<file path="src/rtl/disp_pkg.sv">
// Shared defaults and helpers for the class-dispatch FIFO block.
package disp_pkg;

  localparam int unsigned DEF_DATA_SIZE = 10;
  localparam int unsigned DEF_MAIN_SIZE = 8;
  localparam int unsigned DEF_NUM_CH    = 4;
  localparam int unsigned DEF_DEPTH     = 4;

  function automatic int unsigned clog2(input int unsigned v);
    int unsigned r;
    r = 0;
    while ((64'd1 << r) < 64'(v)) r++;
    return r;
  endfunction

endpackage

</file>
<file path="src/rtl/disp_class_fifo_if.sv">
// Word/pop request side and per-channel status side of the dispatcher.
interface disp_class_fifo_if #(
  parameter int unsigned DATA_SIZE = 10,
  parameter int unsigned MAIN_SIZE = 8,
  parameter int unsigned NUM_CH    = 4
);
  logic [DATA_SIZE-1:0]        in;
  logic                        valid;
  logic [NUM_CH-1:0]           pop;
  logic                        err_clr;
  logic [NUM_CH*MAIN_SIZE-1:0] out;
  logic [NUM_CH-1:0]           out_valid;
  logic [NUM_CH-1:0]           full;
  logic [NUM_CH-1:0]           almost_full;
  logic [NUM_CH-1:0]           err_full;
  logic [NUM_CH-1:0]           err_under;
  logic                        err_class;

  modport master (
    output in, valid, pop, err_clr,
    input  out, out_valid, full, almost_full, err_full, err_under, err_class
  );

  modport slave (
    input  in, valid, pop, err_clr,
    output out, out_valid, full, almost_full, err_full, err_under, err_class
  );
endinterface

</file>
<file path="src/rtl/fifo_fwft.sv">
// First-word-fall-through FIFO with a registered head word and registered flags.
module fifo_fwft
  import disp_pkg::*;
#(
  parameter int unsigned WIDTH = 8,
  parameter int unsigned DEPTH = 4,
  localparam int unsigned PTR_W = clog2(DEPTH),
  localparam int unsigned CNT_W = PTR_W + 1
) (
  input  logic             clk,
  input  logic             reset,
  input  logic             push,
  input  logic             pop,
  input  logic [WIDTH-1:0] din,
  output logic [WIDTH-1:0] dout,
  output logic             empty,
  output logic             full,
  output logic             almost_full,
  output logic [CNT_W-1:0] count
);

  logic [WIDTH-1:0] mem [DEPTH];
  logic [PTR_W-1:0] rptr, wptr, rptr_inc;
  logic [CNT_W-1:0] count_n;
  logic [WIDTH-1:0] head_n;
  logic             do_push, do_pop;

  // A full FIFO still accepts a push when the head leaves in the same cycle.
  always_comb begin
    do_pop   = pop && !empty;
    do_push  = push && (!full || do_pop);
    rptr_inc = rptr + PTR_W'(1);
    count_n  = count + CNT_W'(do_push) - CNT_W'(do_pop);
    head_n   = dout;
    if (count_n == '0)
      head_n = '0;
    else if (do_pop)
      head_n = (count > CNT_W'(1)) ? mem[rptr_inc] : din;
    else if (empty && do_push)
      head_n = din;
  end

  always_ff @(posedge clk) begin
    if (do_push) mem[wptr] <= din;
  end

  always_ff @(posedge clk or posedge reset) begin
    if (reset) begin
      rptr        <= '0;
      wptr        <= '0;
      count       <= '0;
      dout        <= '0;
      empty       <= 1'b1;
      full        <= 1'b0;
      almost_full <= 1'b0;
    end else begin
      if (do_pop)  rptr <= rptr_inc;
      if (do_push) wptr <= wptr + PTR_W'(1);
      count       <= count_n;
      dout        <= head_n;
      empty       <= (count_n == '0);
      full        <= (count_n == CNT_W'(DEPTH));
      almost_full <= (count_n >= CNT_W'(DEPTH - 1));
    end
  end

endmodule

</file>
<file path="src/rtl/disp_class_fifo.sv">
// Routes each valid word to the FIFO selected by its class field; keeps sticky error flags.
module disp_class_fifo
  import disp_pkg::*;
#(
  parameter int unsigned DATA_SIZE = DEF_DATA_SIZE,
  parameter int unsigned MAIN_SIZE = DEF_MAIN_SIZE,
  parameter int unsigned NUM_CH    = DEF_NUM_CH,
  parameter int unsigned DEPTH     = DEF_DEPTH
) (
  input logic              clk,
  input logic              reset,
  disp_class_fifo_if.slave bus
);

  localparam int unsigned CLASS_W = DATA_SIZE - MAIN_SIZE;
  localparam int unsigned CNT_W   = clog2(DEPTH) + 1;

  logic [CLASS_W-1:0]   cls;
  logic                 class_ok;
  logic [NUM_CH-1:0]    push_req, full_ev, under_ev;
  logic [MAIN_SIZE-1:0] dout_a  [NUM_CH];
  logic [CNT_W-1:0]     count_a [NUM_CH];
  logic                 empty_a [NUM_CH];
  logic                 full_a  [NUM_CH];
  logic                 afull_a [NUM_CH];
  logic [NUM_CH-1:0]    err_full_q, err_under_q;
  logic                 err_class_q;

  // Class decode plus the error events seen this cycle.
  always_comb begin
    cls      = bus.in[DATA_SIZE-1:MAIN_SIZE];
    class_ok = ({1'b0, cls} < (CLASS_W + 1)'(NUM_CH));
    push_req = '0;
    full_ev  = '0;
    under_ev = '0;
    for (int k = 0; k < int'(NUM_CH); k++) begin
      push_req[k] = bus.valid && class_ok && (cls == CLASS_W'(k));
      full_ev[k]  = push_req[k] && (count_a[k] == CNT_W'(DEPTH)) && !bus.pop[k];
      under_ev[k] = bus.pop[k] && empty_a[k];
    end
  end

  for (genvar k = 0; k < int'(NUM_CH); k++) begin : gen_ch
    fifo_fwft #(
      .WIDTH(MAIN_SIZE),
      .DEPTH(DEPTH)
    ) u_fifo (
      .clk        (clk),
      .reset      (reset),
      .push       (push_req[k]),
      .pop        (bus.pop[k]),
      .din        (bus.in[MAIN_SIZE-1:0]),
      .dout       (dout_a[k]),
      .empty      (empty_a[k]),
      .full       (full_a[k]),
      .almost_full(afull_a[k]),
      .count      (count_a[k])
    );
  end

  // A new event wins over a simultaneous clear.
  always_ff @(posedge clk or posedge reset) begin
    if (reset) begin
      err_full_q  <= '0;
      err_under_q <= '0;
      err_class_q <= 1'b0;
    end else begin
      err_full_q  <= (err_full_q  & {NUM_CH{!bus.err_clr}}) | full_ev;
      err_under_q <= (err_under_q & {NUM_CH{!bus.err_clr}}) | under_ev;
      err_class_q <= (err_class_q && !bus.err_clr) || (bus.valid && !class_ok);
    end
  end

  always_comb begin
    bus.out         = '0;
    bus.out_valid   = '0;
    bus.full        = '0;
    bus.almost_full = '0;
    for (int k = 0; k < int'(NUM_CH); k++) begin
      bus.out[k*MAIN_SIZE +: MAIN_SIZE] = dout_a[k];
      bus.out_valid[k]   = !empty_a[k];
      bus.full[k]        = full_a[k];
      bus.almost_full[k] = afull_a[k];
    end
    bus.err_full  = err_full_q;
    bus.err_under = err_under_q;
    bus.err_class = err_class_q;
  end

endmodule

</file>
<file path="src/flat_wrapper.sv">
// flat-port wrapper written by rule: the top's interface ports become plain ports
module disp_class_fifo_flat import disp_pkg::*;
#(
  parameter int unsigned DATA_SIZE = DEF_DATA_SIZE,
  parameter int unsigned MAIN_SIZE = DEF_MAIN_SIZE,
  parameter int unsigned NUM_CH    = DEF_NUM_CH,
  parameter int unsigned DEPTH     = DEF_DEPTH
)
  (clk, reset, bus_in, bus_valid, bus_pop, bus_err_clr, bus_out, bus_out_valid, bus_full, bus_almost_full, bus_err_full, bus_err_under, bus_err_class);
  disp_class_fifo_if #(.DATA_SIZE(DATA_SIZE), .MAIN_SIZE(MAIN_SIZE), .NUM_CH(NUM_CH)) bus_i ();
  input logic clk;
  input logic reset;
  input wire logic [$bits(bus_i.in)-1:0] bus_in;
  input wire logic [$bits(bus_i.valid)-1:0] bus_valid;
  input wire logic [$bits(bus_i.pop)-1:0] bus_pop;
  input wire logic [$bits(bus_i.err_clr)-1:0] bus_err_clr;
  output wire logic [$bits(bus_i.out)-1:0] bus_out;
  output wire logic [$bits(bus_i.out_valid)-1:0] bus_out_valid;
  output wire logic [$bits(bus_i.full)-1:0] bus_full;
  output wire logic [$bits(bus_i.almost_full)-1:0] bus_almost_full;
  output wire logic [$bits(bus_i.err_full)-1:0] bus_err_full;
  output wire logic [$bits(bus_i.err_under)-1:0] bus_err_under;
  output wire logic [$bits(bus_i.err_class)-1:0] bus_err_class;
  assign bus_i.in = bus_in;
  assign bus_i.valid = bus_valid;
  assign bus_i.pop = bus_pop;
  assign bus_i.err_clr = bus_err_clr;
  assign bus_out = bus_i.out;
  assign bus_out_valid = bus_i.out_valid;
  assign bus_full = bus_i.full;
  assign bus_almost_full = bus_i.almost_full;
  assign bus_err_full = bus_i.err_full;
  assign bus_err_under = bus_i.err_under;
  assign bus_err_class = bus_i.err_class;
  disp_class_fifo #(.DATA_SIZE(DATA_SIZE), .MAIN_SIZE(MAIN_SIZE), .NUM_CH(NUM_CH), .DEPTH(DEPTH)) u_core (.clk(clk), .reset(reset), .bus(bus_i));
endmodule
</file>
<file path="config.mk">
export PLATFORM = asap7
export DESIGN_NAME = disp_class_fifo_flat
export DESIGN_NICKNAME = d
export VERILOG_FILES = /design/src/rtl/disp_pkg.sv /design/src/rtl/disp_class_fifo_if.sv /design/src/rtl/fifo_fwft.sv /design/src/rtl/disp_class_fifo.sv /design/src/flat_wrapper.sv
export SDC_FILE = /design/constraint.sdc
export NUM_CORES = 1
export LEC_CHECK = 0
export BUFFER_PORTS_ARGS = -buffer_cell BUFx2_ASAP7_75t_R
export CAP_MARGIN = 20
export CORE_ASPECT_RATIO = 0.5
export CORE_UTILIZATION = 30
export CORNER = WC
export DETAILED_ROUTE_END_ITERATION = 6
export GPL_ROUTABILITY_DRIVEN = 0
export HOLD_SLACK_MARGIN = 15.0
export SYNTH_ARGS = -nofsm -noshare
export SYNTH_HDL_FRONTEND = slang
export SYNTH_HIERARCHICAL = 1
export SYNTH_MINIMUM_KEEP_SIZE = 0
export SYNTH_SLANG_ARGS = --single-unit
</file>
<file path="constraint.sdc">
# times in ps, capacitances in fF
create_clock -name clk -period 1130 [get_ports clk]
set_clock_uncertainty 5 [all_clocks]
set_input_delay 226 -clock clk [delete_from_list [all_inputs] [get_ports clk]]
set_output_delay 226 -clock clk [all_outputs]
set_load 10 [all_outputs]
</file>
---- Word level (Yosys, flattened, before mapping) ----
Memories as Yosys holds them, arrays and structs flattened.
Index checks and enable logic that the tools add are counted.
cells by class
  $lt $le $gt $ge ......................... 8
  muxes and demuxes ....................... 24
  bitwise gates (word level) .............. 4
  reduce and logical (&&, ||, !) cells .... 55
  $add $sub $neg .......................... 16
  equality and inequality tests ........... 11
operators by type and width
  kind                   number
  $mux W8                16
  $logic_and A1 B1 Y1    29
  $eq A3 B3 Y1 const B   8
  $add A2 B1 Y2 const B  8
  $logic_not A1 Y1       13
  $add A3 B1 Y3          4
  $ge A3 B2 Y1 const B   4
  $gt A3 B1 Y1 const B   4
  $logic_not A3 Y1       4
  $reduce_bool A3 Y1     4
  $sub A3 B1 Y3          4
  $and A4 B4 Y4          2
  $mux W1                8
  $or A4 B4 Y4           2
  $eq A2 B2 Y1 const B   2
  $logic_or A1 B1 Y1     4
  $eq A2 B1 Y1 const B   1
  $logic_not A2 Y1       1
storage, ports and cells
  memories kept ........................... 4
  output and inout port bits .............. 53
  flip-flop bits (word level) ............. 81
  logic and storage cells ................. 153
  memory bits (writable) .................. 128
  input port bits ......................... 18
memories
  name                         depth  width  read ports  clocked after Yosys merged registers in  wr ports  RTL line         source
  u_core.gen_ch[0].u_fifo.mem  4      8      1           0                                        1         fifo_fwft.sv:22  logic [WIDTH-1:0] mem [DEPTH];
  u_core.gen_ch[1].u_fifo.mem  4      8      1           0                                        1         fifo_fwft.sv:22
  u_core.gen_ch[2].u_fifo.mem  4      8      1           0                                        1         fifo_fwft.sv:22
  u_core.gen_ch[3].u_fifo.mem  4      8      1           0                                        1         fifo_fwft.sv:22

---- Longest topological paths before layout ----
Gate-level depths: netlist of run 1.
  depth after elaboration ................. 8
  depth in mapped cells ................... 11
  depth with buffers taken out ............ 10

---- Modules after synthesis ----
The synthesis of run 1 kept the hierarchy.
modules (own cells, without submodules)
  module                                   seq. area each (um2)  times used  cells an instance  area an instance (um2)
  fifo_fwft (u_core.gen_ch[0].u_fifo ...)  16.155                2           261                35.429
  fifo_fwft (u_core.gen_ch[2].u_fifo)      16.155                1           265                35.575
  fifo_fwft (u_core.gen_ch[3].u_fifo)      16.155                1           263                35.342
  disp_class_fifo                          3.412                 1           55                 7.261

---- Worst setup path before layout of run 1 ----
No wires, ideal clock.
  path type ............................... input to register
  start point ............................. in bus_in[9]
  end point ............................... reg u_core.gen_ch[3].u_fifo.empty
  path buffers ............................ 1
  cell stages on the path ................. 11
  data arrival time ....................... 628.9 ps
  setup slack ............................. 463.3 ps
  setup time .............................. 32.8 ps
  data required time ...................... 1092.2 ps
  cells stage by stage .................... AND3x4 -> NAND2x1 -> NOR2x1 -> OA21x2 -> FAx1 -> XNOR2x2 -> XNOR2x2 -> INVx2 -> OR4x1 -> BUFx6f -> INVx2
between the ends
  cells in the longest elaborated chain, start to end .. 6
ends and longest elaborated chain
  what                                          RTL line               source
  start, declared                               flat_wrapper.sv:13     input wire logic [$bits(bus_i.in)-1:0] bus_in;
  $eq A2 B2 Y1                                  disp_class_fifo.sv:37  push_req[k] = bus.valid && class_ok && (cls == CLASS_W'(k));
  $logic_and A1 B1 Y1                           disp_class_fifo.sv:37
  $logic_and A1 B1 Y1                           fifo_fwft.sv:31        do_push = push && (!full || do_pop);
  $add A3 B1 Y3                                 fifo_fwft.sv:33        count_n = count + CNT_W'(do_push) - CNT_W'(do_pop);
  $sub A3 B1 Y3                                 fifo_fwft.sv:33
  named net u_core.gen_ch[3].u_fifo.count_n[2]  fifo_fwft.sv:24        logic [CNT_W-1:0] count_n;
  $logic_not A3 Y1                              fifo_fwft.sv:61        empty <= (count_n == '0);
  end signal, assigned                          fifo_fwft.sv:61
  end, declared                                 fifo_fwft.sv:16        output logic empty,
The timed path passes the listed nets, and every way through them passes these cells.
A chain may end at the register's enable or synchronous reset.

---- Worst setup path after layout of run 1 ----
  start point ............................. in bus_in[9]
  end point ............................... reg u_core.gen_ch[1].u_fifo.empty
between the ends
  cells in the longest elaborated chain, start to end .. 6
ends and longest elaborated chain
  what                                          RTL line               source
  $eq A2 B1 Y1                                  disp_class_fifo.sv:37
  $logic_and A1 B1 Y1                           disp_class_fifo.sv:37
  named net u_core.push_req[1]                  disp_class_fifo.sv:20  logic [NUM_CH-1:0] push_req, full_ev, under_ev;
  $logic_and A1 B1 Y1                           fifo_fwft.sv:31
  $add A3 B1 Y3                                 fifo_fwft.sv:33
  $sub A3 B1 Y3                                 fifo_fwft.sv:33
  named net u_core.gen_ch[1].u_fifo.count_n[2]  fifo_fwft.sv:24
  $logic_not A3 Y1                              fifo_fwft.sv:61
  end signal, assigned                          fifo_fwft.sv:61
  end, declared                                 fifo_fwft.sv:16
The timed path passes the listed nets, and every way through them passes these cells.

==> results.toml, run 1 <==
[timing]
relSlewSlack_pct = 22.2
final-hold-violation-count = 0
hold_ws_ps = 83.3
slew_viol_final = 0
setup_tns_ps = 0
rsz0062_at_grt = "no"
worst_slew_pin_slew_ps = 249
fmax_ghz = 1.59
post-route-period-util_pct = 55.7
setup_viol = 0
min_period_ps = 629
worst_slack_ps = 501

[grt]
first_global_vias = 8512
grtUsageTotal_pct = 5.66
grt_pass1_wl_mm = 4.42
grt_max_degree = 35
grt_overflow_total = 0

[floorplanning]
rows = 58
initial_utilization_pct = 30.2
die_area_um2 = 595
die_w_um = 33.5
die_h_um = 17.8
ioPinCount = 71
coreArea_um2 = 493

[placement]
place_area_um2 = 157
numPortBuffers = 70
dp_hpwl_mm = 1.90
post-place-ws_ps = 389

[finish]
fin_nets = 1240
layout.cell_area.non_filler_um2 = 162
layout-drive-gt1-share_pct = 35.2
nFillCells = 2274
num_antenna_cells = 0
syn_to_final_growth_pct = 8.66
layout_common_cells = "190 x NAND2x1, 182 x OA21x2, 162 x INVx1, 128 x DFFHQNx1"
layout_commonest_cell = "NAND2x1"

[setup_path]
crit_type = "in -> reg"
crit_arrival_ps = 699
required_ps = 1200
max_stage_delay_ps = 93
critical_path.max_fanout = 9
cp_cell_sequence = "BUFx2 -> INVx2 -> AND3x4 -> NAND2x1 -> NOR2x1 -> OA21x2 -> FAx1 -> XNOR2x2 -> XNOR2x2 -> OR4x1 -> INVx1"
critPathBufInv = 3
critPathSlowestCell = "OR4x1"
end_kind = "flop"
cp-start-kind = "input pin"
cp_top_family = "simple AND/OR/NAND/NOR gates"
critPathMostFrequentCell = "XNOR2x2"

[power_and_ir_drop]
sw_frac_of_total_pct = 37.0
switchingPower_uw = 359
cellInternalPower_uw = 611
p_seq_share_pct = 39.0
power.leakage_uw = 1.61
irDropWorstVdd_uv = 2290
p_per_area_nw_per_um2 = 6000
clockPowerShare_pct = 13.7
combPwrFrac_pct = 47.3

[synth]
syn_area_per_cell_um2 = 0.135
ys_seq_elements = 209
synth_compound_area_share_pct = 22.4
syn_inst = 1105
ys_seq_area_share_pct = 45.6
yosys_warnings = 37
yosys.area_share.xor_xnor_pct = 2.91
synth_area_um2 = 149
synth-simple-area-share_pct = 19.4
synth_cell_types = 30
synth_comb_area_leader = "compound AO/OA/AOI/OAI gates"
synth_fa_ha_area_share_pct = 0.548

[clocking]
clkTransAtPathRegs_ps = 22
cts_buffers = 14
hold_buffers = 0
cts_resized = 0
cts_tree = "done"
htreeDepth = 1
cts-root-buf = "BUFx8"
cts_sinks = 209
cts.path.max_buffers = 3
cts_setup_buffers = 0
clkLatencyLatePin_ps = 116

[detailed_routing]
wl_per_cell_um = 2.05
routed_via_density = 6.76
dr_wl_m4_um = 117
drc = 0
drtIter0Drc = 142
dr.pass1.iters = 4
ant_nets = 0
wl_m2_mm = 1.21
route.m3.wl_mm = 1.39
vias = 9271
wl_mm = 2.82

[run_status]
status = "completed"

[job]
cap_violations = 0

[worst_hold_path]
hp-class = "reg -> reg"
-- cell usage after synthesis --
library cell	count	area (µm²)
NAND2x1	190	16.6
OA21x2	182	18.6
INVx1	162	7.09
DFFHQNx1	128	37.3
DFFASRHQNx1	81	30.7
OA211x2	80	9.33
NOR2x1	56	4.90
AO21x1	40	3.50
BUFx3	32	2.80
XNOR2x2	27	4.33
OR3x1	23	2.01
BUFx6f	12	1.75
NAND2x2	12	1.75
AND2x2	9	0.787
OAI21x1	9	1.05
AND3x1	8	0.700
BUFx2	8	0.583
INVx2	5	0.292
TIEHIx1	5	0.219
AND3x4	4	0.816
AO22x1	4	0.525
BUFx4f	4	0.467
FAx1	4	0.816
INVx3	4	0.292
NOR2x2	4	0.583
OR4x1	4	0.408
AO32x1	3	0.350
OR2x2	3	0.262
AND4x1	1	0.102
AO21x2	1	0.102
-- through the flow --
stage / utilization (%) / cells / total power, µW
3_5_place_dp: 31.8 / 1348 / 844
2_1_floorplan: - / 1181 / 803
3_3_place_gp: 31.8 / 1348 / 842
6_report: 32.8 / 1372 / 972
5_1_grt: 32.8 / 1372 / 1010
4_1_cts: 32.8 / 1372 / 977
-- kinds of logic (layout without fill, tap and decap cells) --
logic type,count (synthesis),in the layout
AO/OA/AOI/OAI,319,319
buffers and inverters,227,272
flip-flops,209,209
adder cells (fa/ha/maj),4,4
other,5,81
AND/OR/NAND/NOR,314,314
XOR/XNOR,27,27
-- path summary, 6_finish.rpt --
check	startpoint	endpoint	slack (ps)	cells after the start
setup reg to reg	u_core/gen_ch[3].u_fifo/empty	u_core/gen_ch[3].u_fifo/dout[1]	561	9
min in group asynchronous	reset	u_core/gen_ch[1].u_fifo/wptr[0]	141	2
max in group asynchronous	reset	u_core/gen_ch[0].u_fifo/empty	812	2
hold reg to reg	u_core/bus.err_class	u_core/bus.err_class	83	1
hold / removal	u_core/bus.err_class	u_core/bus.err_class	83	1
setup / recovery	bus_in[9]	u_core/gen_ch[1].u_fifo/empty	501	11
-- power groups by stage --
stage	logic (µW)	clock network, µW	registers (µW)
after detailed placement	462	0	383
after floorplan	431	0	372
after global placement	458	0	384
after CTS	462	136	379
final	460	134	379
after global routing	483	140	384
-- per-layer routing --
metal,GRT usage [%],up-vias,share of wire [%]
M1,-,3680,-
M2,13.8,5193,43
M3,11.6,309,49
M4,0.666,89,4.2
M5,1.53,0,3.8
M6,0,0,0
M7,0,-,0
-- cell type report --
class	instances	area (µm²)	share of cell area, %
clock inverters	6	0.510	0.315
multi-input cells	664	67.5	41.7
repair buffers	77	5.61	3.47
flip-flops and latches	209	68.0	42.0
tie cells	81	3.54	2.19
inverters	171	7.67	4.74
clock buffers	18	4.80	2.96
well taps	146	4.26	2.63
-- sequential cells by signal, summed over array words and instances (netlist names) --
| register | count |
|---|---|
| u_core/gen_ch.u_fifo/count | 12 |
| u_core/gen_ch.u_fifo/mem | 128 |
| u_core/gen_ch.u_fifo/wptr | 8 |
| u_core/bus.err_class | 1 |
| u_core/gen_ch.u_fifo/almost_full | 4 |
| u_core/bus.err_full | 4 |
| u_core/bus.err_under | 4 |
| u_core/gen_ch.u_fifo/full | 4 |
| u_core/gen_ch.u_fifo/empty | 4 |
| u_core/gen_ch.u_fifo/dout | 32 |
| u_core/gen_ch.u_fifo/rptr | 8 |
(Power assumes the default switching activity.)
==> run 2: changes to the inputs <==
==> constraint.sdc (replaced) <==
# times in ps, capacitances in fF
create_clock -name clk -period 530 [get_ports clk]
set_clock_uncertainty 5 [all_clocks]
set_input_delay 106 -clock clk [delete_from_list [all_inputs] [get_ports clk]]
set_output_delay 106 -clock clk [all_outputs]
set_load 10 [all_outputs]
==> run 2 against run 1 <==
Utilization rose by 1.3 points; critical path depth fell by 2; cell count rose by 5.1%; first-iteration DRC count rose by 46%; non-clock buffer count rose by 70; register-to-register slack got worse by 550 ps; cell area rose by 3.9%; sequential share of layout area fell by 1.6 points; largest cell class unchanged; wire length rose by 1.3%.
==> results.toml, run 2 (synthesis gave the netlist of run 1 again) <==
[timing]
rsz0062_at_grt = "no"
slew_viol_final = 0
worst_slew_pin_slew_ps = 252
setup_viol = 0
final-hold-violation-count = 0
post-route-period-util_pct = 97.7
relSlewSlack_pct = 21.2
min_period_ps = 518
fmax_ghz = 1.93

[finish]
fin_nets = 1311
largest_reg_flops = 128
layout-drive-gt1-share_pct = 39.2
syn_to_final_growth_pct = 12.8
layout.cell_area.non_filler_um2 = 168
top_register = "u_core/gen_ch.u_fifo/mem"
multiInputGateArea_um2 = 67.9
num_antenna_cells = 0
nFillCells = 2300
final-seq-area_um2 = 68.0
layout_commonest_cell = "NAND2x1"
top_regs = "u_core/gen_ch.u_fifo/mem: 128 flops, u_core/gen_ch.u_fifo/dout: 32 flops, u_core/gen_ch.u_fifo/count: 12 flops"
fin_cells = 1442
layout_common_cells = "186 x NAND2x1, 182 x OA21x2, 162 x INVx1, 133 x BUFx2, 128 x DFFHQNx1"

[floorplanning]
initial_utilization_pct = 30.2
die_area_um2 = 595
die_w_um = 33.5
ioPinCount = 71
rows = 58
coreArea_um2 = 493
die_h_um = 17.8

[clocking]
clkLatencyLatePin_ps = 114
cts.path.max_buffers = 3
cts_sinks = 209
clkTransAtPathRegs_ps = 23
cts-root-buf = "BUFx8"
htreeDepth = 1
cts_buffers = 14
cts_tree = "done"

[placement]
numPlacedInstances = 1413
place_area_um2 = 162
numPortBuffers = 70
dp_hpwl_mm = 1.94

[setup_path]
required_ps = 625
critPathBufInv = 1
end_kind = "flop"
r2r_cells = 9
cp-start-kind = "flop"
cp_top_family = "simple AND/OR/NAND/NOR gates"
crit_type = "reg -> reg"
r2r_setup_slack_ps = 12
critPathSlowestCell = "DFFASRHQNx1"
r2r-end = "u_core/gen_ch[3].u_fifo/dout[1]"
critical_path.max_fanout = 5
cp_cell_sequence = "NAND2x2 -> NOR2x2 -> OA21x2 -> FAx1 -> XNOR2x2 -> XNOR2x2 -> INVx2 -> OR4x2 -> OA21x2"
crit_arrival_ps = 613
r2r-start = "u_core/gen_ch[3].u_fifo/empty"
max_stage_delay_ps = 116

[power_and_ir_drop]
irDropWorstVdd_uv = 3530
p_per_area_nw_per_um2 = 12600
power.leakage_uw = 1.71

[worst_hold_path]
hp-class = "in -> reg"
hold_start = "bus_err_clr"
holdPathEnd = "u_core/bus.err_class"
min_path_cells = 3

[grt]
first_global_vias = 8649
grtUsageTotal_pct = 5.73
grt_pass1_wl_mm = 4.49
grt_max_degree = 35
grt_overflow_total = 0

[detailed_routing]
vias = 9551
wl_mm = 2.85
ant_nets = 0
drc = 0
drtIter0Drc = 207
dr.pass1.iters = 3
routed_via_density = 6.62
wl_per_cell_um = 1.98

[job]
cap_violations = 0

[run_status]
status = "completed"
## run 2: area by class of cell
type	instances	share of cell area, %
sequential	209	40.5
multi-input combinational	665	40.4
timing repair buffer	147	6.64
inverter	171	4.66
clock buffer	19	2.94
tap	146	2.53
tie	81	2.11
clock inverter	4	0.295
## run 2: worst max-delay path by stage
stage | start | endpoint | slack [ps] | depth (start not counted)
after global routing | u_core/gen_ch[3].u_fifo/empty | u_core/gen_ch[3].u_fifo/dout[1] | 3 | 9
after global placement | bus_in[9] | u_core/gen_ch[3].u_fifo/dout[1] | -80 | 11
after floorplan | bus_in[9] | u_core/gen_ch[3].u_fifo/empty | -9 | 11
final | u_core/gen_ch[3].u_fifo/empty | u_core/gen_ch[3].u_fifo/dout[1] | 12 | 9
after detailed placement | bus_in[9] | u_core/gen_ch[3].u_fifo/dout[1] | -83 | 11
after CTS | u_core/gen_ch[2].u_fifo/empty | u_core/gen_ch[2].u_fifo/dout[0] | 5 | 8
## run 2: what timing repair did
action | CTS | global route
setup buffers | 0 | 4
cloned | 1 | 0
pin swaps | 1 | 2
gates resized for setup | 1 | 2
endpoints found under the setup margin | 9 | 22
hold endpoints to repair | 1 | 0
hold buffers | 1 | 0
## run 2: through the flow
step / setup TNS (ps) / hold WS [ps] / total power (µW) / util (%) / setup slack [ps]
after CTS: 0 / 17.4 / 2120 / 34.0 / 5.23
after global placement: -2638 / 80.8 / 1840 / 32.9 / -80.3
after floorplan: -71.9 / 76.6 / 1710 / - / -8.96
after global routing: 0 / 15.1 / 2190 / 34.1 / 2.67
after detailed placement: -2772 / 82.6 / 1840 / 32.9 / -82.7
final: 0 / 20.2 / 2110 / 34.1 / 12.2
## run 2: report_power, final
group          switching (µW)  internal (µW)
combinational             515            522
clock                     128            153
sequential                130            663
## run 2: worst min-delay path, delay by kind of cell
| family | cells | cell delay [ps] |
|---|---|---|
| AND/OR/NAND/NOR | 1 | 12 |
| buffers and inverters | 2 | 43 |
## run 2: metal layers
metal | vias to the layer above | wire length [µm] | GRT usage, %
M1 | 3824 | - | -
M2 | 5333 | 1260 | 14.3
M5 | 0 | 79 | 1.07
M7 | - | 0 | 0
M3 | 304 | 1400 | 11.7
M4 | 90 | 110 | 0.821
M6 | 0 | 0 | 0
==> run 3: changes to the inputs <==
==> constraint.sdc (replaced) <==
# times in ps, capacitances in fF
create_clock -name clk -period 428 [get_ports clk]
set_clock_uncertainty 5 [all_clocks]
set_input_delay 85.6 -clock clk [delete_from_list [all_inputs] [get_ports clk]]
set_output_delay 85.6 -clock clk [all_outputs]
set_load 10 [all_outputs]
==> run 3 against run 2 <==
The flow now finishes with violations (negative setup slack); total power up 29%; largest power group unchanged; maximum frequency up 1.4%; sequential share of layout area shrank 1.6 points; sequential power grew 24%; wire length up 7.0%; register-to-register slack worse by 95 ps; first-iteration DRC count fell by 15%.
==> results.toml, run 3 (synthesis gave the netlist of run 1 again) <==
[floorplanning]
coreArea_um2 = 493
rows = 58
initial_utilization_pct = 30.2
die_area_um2 = 595
die_h_um = 17.8
die_w_um = 33.5
ioPinCount = 71

[setup_path]
end_kind = "flop"
critical_path.max_fanout = 5
critPathSlowestCell = "DFFASRHQNx1"
required_ps = 528
crit_arrival_ps = 611
max_stage_delay_ps = 108
crit_type = "reg -> reg"
cp_cell_sequence = "AND2x2 -> NOR2x1 -> OA21x2 -> FAx1 -> XNOR2x2 -> XNOR2x2 -> INVx2 -> OR4x2 -> OA21x2"
cp-start-kind = "flop"

[placement]
place_area_um2 = 165
numPlacedInstances = 1449
dp_hpwl_mm = 2.05
numPortBuffers = 70

[clocking]
cts_tree = "done"
htreeDepth = 1
cts.path.max_buffers = 3
clkTransAtPathRegs_ps = 21
cts-root-buf = "BUFx8"
clkLatencyLatePin_ps = 115
cts_sinks = 209
cts_buffers = 14

[grt]
grt_max_degree = 35
grtUsagem2_pct = 15.1
grt_overflow_total = 0
grt_pass1_wl_mm = 4.72
grtUsageTotal_pct = 6.07
m4_usage_pct = 0.911
busiest_layer = "M2"
use_m3_pct = 12.4
first_global_vias = 9020

[finish]
top_regs = "u_core/gen_ch.u_fifo/mem: 128 flops, u_core/gen_ch.u_fifo/dout: 32 flops, u_core/gen_ch.u_fifo/count: 12 flops"
num_antenna_cells = 0
layout-drive-gt1-share_pct = 42.7
largest_reg_flops = 128
syn_to_final_growth_pct = 17.5
fin_cells = 1503
layout.cell_area.non_filler_um2 = 175
top_register = "u_core/gen_ch.u_fifo/mem"
layout_commonest_cell = "NAND2x1"
fin_nets = 1371
layout_common_cells = "183 x NAND2x1, 182 x OA21x2, 157 x BUFx2, 153 x INVx1, 128 x DFFHQNx1"

[timing]
worst_slew_pin_slew_ps = 242
relSlewSlack_pct = 24.4
fmax_ghz = 1.96
final-hold-violation-count = 0
slew_viol_final = 0
min_period_ps = 511
post-route-period-util_pct = 119
rsz0062_at_grt = "yes"
worst_slack_ps = -82.5
setup_viol = 51
setup_tns_ps = -2679

[power_and_ir_drop]
combPwrFrac_pct = 50.7
p_seq_share_pct = 36.1
sw_frac_of_total_pct = 36.6
power.leakage_uw = 1.88
clockPowerShare_pct = 13.2
cellInternalPower_uw = 1720
p_per_area_nw_per_um2 = 15500
switchingPower_uw = 996
irDropWorstVdd_uv = 5000

[detailed_routing]
drc = 0
wl_mm = 3.05
vias = 9903
wl_per_cell_um = 2.03
ant_nets = 0
route.m3.wl_mm = 1.48
wl_m2_mm = 1.34
dr_wl_m4_um = 147
routed_via_density = 6.59
drtIter0Drc = 176
dr.pass1.iters = 4

[worst_hold_path]
hp-class = "in -> reg"

[run_status]
status = "complete, but fails checks"
violations = "negative setup slack"

[job]
cap_violations = 0
-- run 3: cell types whose count changed in the layout (fill, tap and decap cells not counted), sizes merged --
cell and delta:
INV +3, BUF +55, CKINVDC -1, NAND2 +1, OR4 +3
-- run 3: area by class of cell --
type	instances	area, µm²
clock buffer	18	5.00
clock inverter	6	0.437
fill	2339	318
inverter	171	7.87
multi-input combinational	669	68.5
sequential	209	68.0
tap	146	4.26
tie	81	3.54
timing repair buffer	203	17.4
-- run 3: per-stage QoR --
step                      worst slack, ps  utilization [%]  hold slack [ps]  power (µW)
after floorplan                     -97.3                -             71.1        2120
after global placement               -138             33.6             82.5        2300
after detailed placement             -141             33.6             80.0        2310
after CTS                           -83.9             35.3             17.4        2720
after global routing                -89.4             35.5             19.1        2820
final                               -82.5             35.5             22.9        2720
-- run 3: per-layer routing --
layer | up-vias | share of wire [%]
M1 | 3956 | -
M2 | 5495 | 44
M3 | 357 | 49
M4 | 95 | 4.8
M5 | 0 | 2.7
M6 | 0 | 0
M7 | - | 0
-- run 3: power by group through the flow --
stage	clock [µW]	sequential, µW	combinational, µW
2_1_floorplan	0	983	1140
3_3_place_gp	0	994	1310
3_5_place_dp	0	990	1320
4_1_cts	364	981	1370
5_1_grt	376	996	1450
6_report	359	982	1380
-- run 3: timing repair --
item,CTS,global route
endpoints found under the hold margin,14,0
endpoints found under the setup margin,66,78
pin swaps,13,13
gates cloned,4,1
setup buffers,13,13
resized for setup,53,11
hold buffers,6,0
-- run 3: worst max-delay path: cells and delay by family (launching register included) --
kind,cells,cell delay [ps]
and+or+nand+nor,3,146
xor gates and xnor gates,2,113
DFF,1,108
AOI/OAI and AO/OA,2,76
adders and majority gates,1,35
buffers and inverters,1,15
-- run 3: path summary, 6_finish.rpt --
check,from,to,slack (ps),cells after the start
min,bus_err_clr,u_core/bus.err_class,23,4
min in group asynchronous,reset,u_core/gen_ch[3].u_fifo/rptr[0],30,3
max reg2reg,u_core/gen_ch[3].u_fifo/empty,u_core/gen_ch[3].u_fifo/dout[1],-83,9
max,u_core/gen_ch[3].u_fifo/empty,u_core/gen_ch[3].u_fifo/dout[1],-83,9
max in group asynchronous,reset,u_core/gen_ch[0].u_fifo/empty,230,3
min reg2reg,u_core/bus.err_class,u_core/bus.err_class,83,1
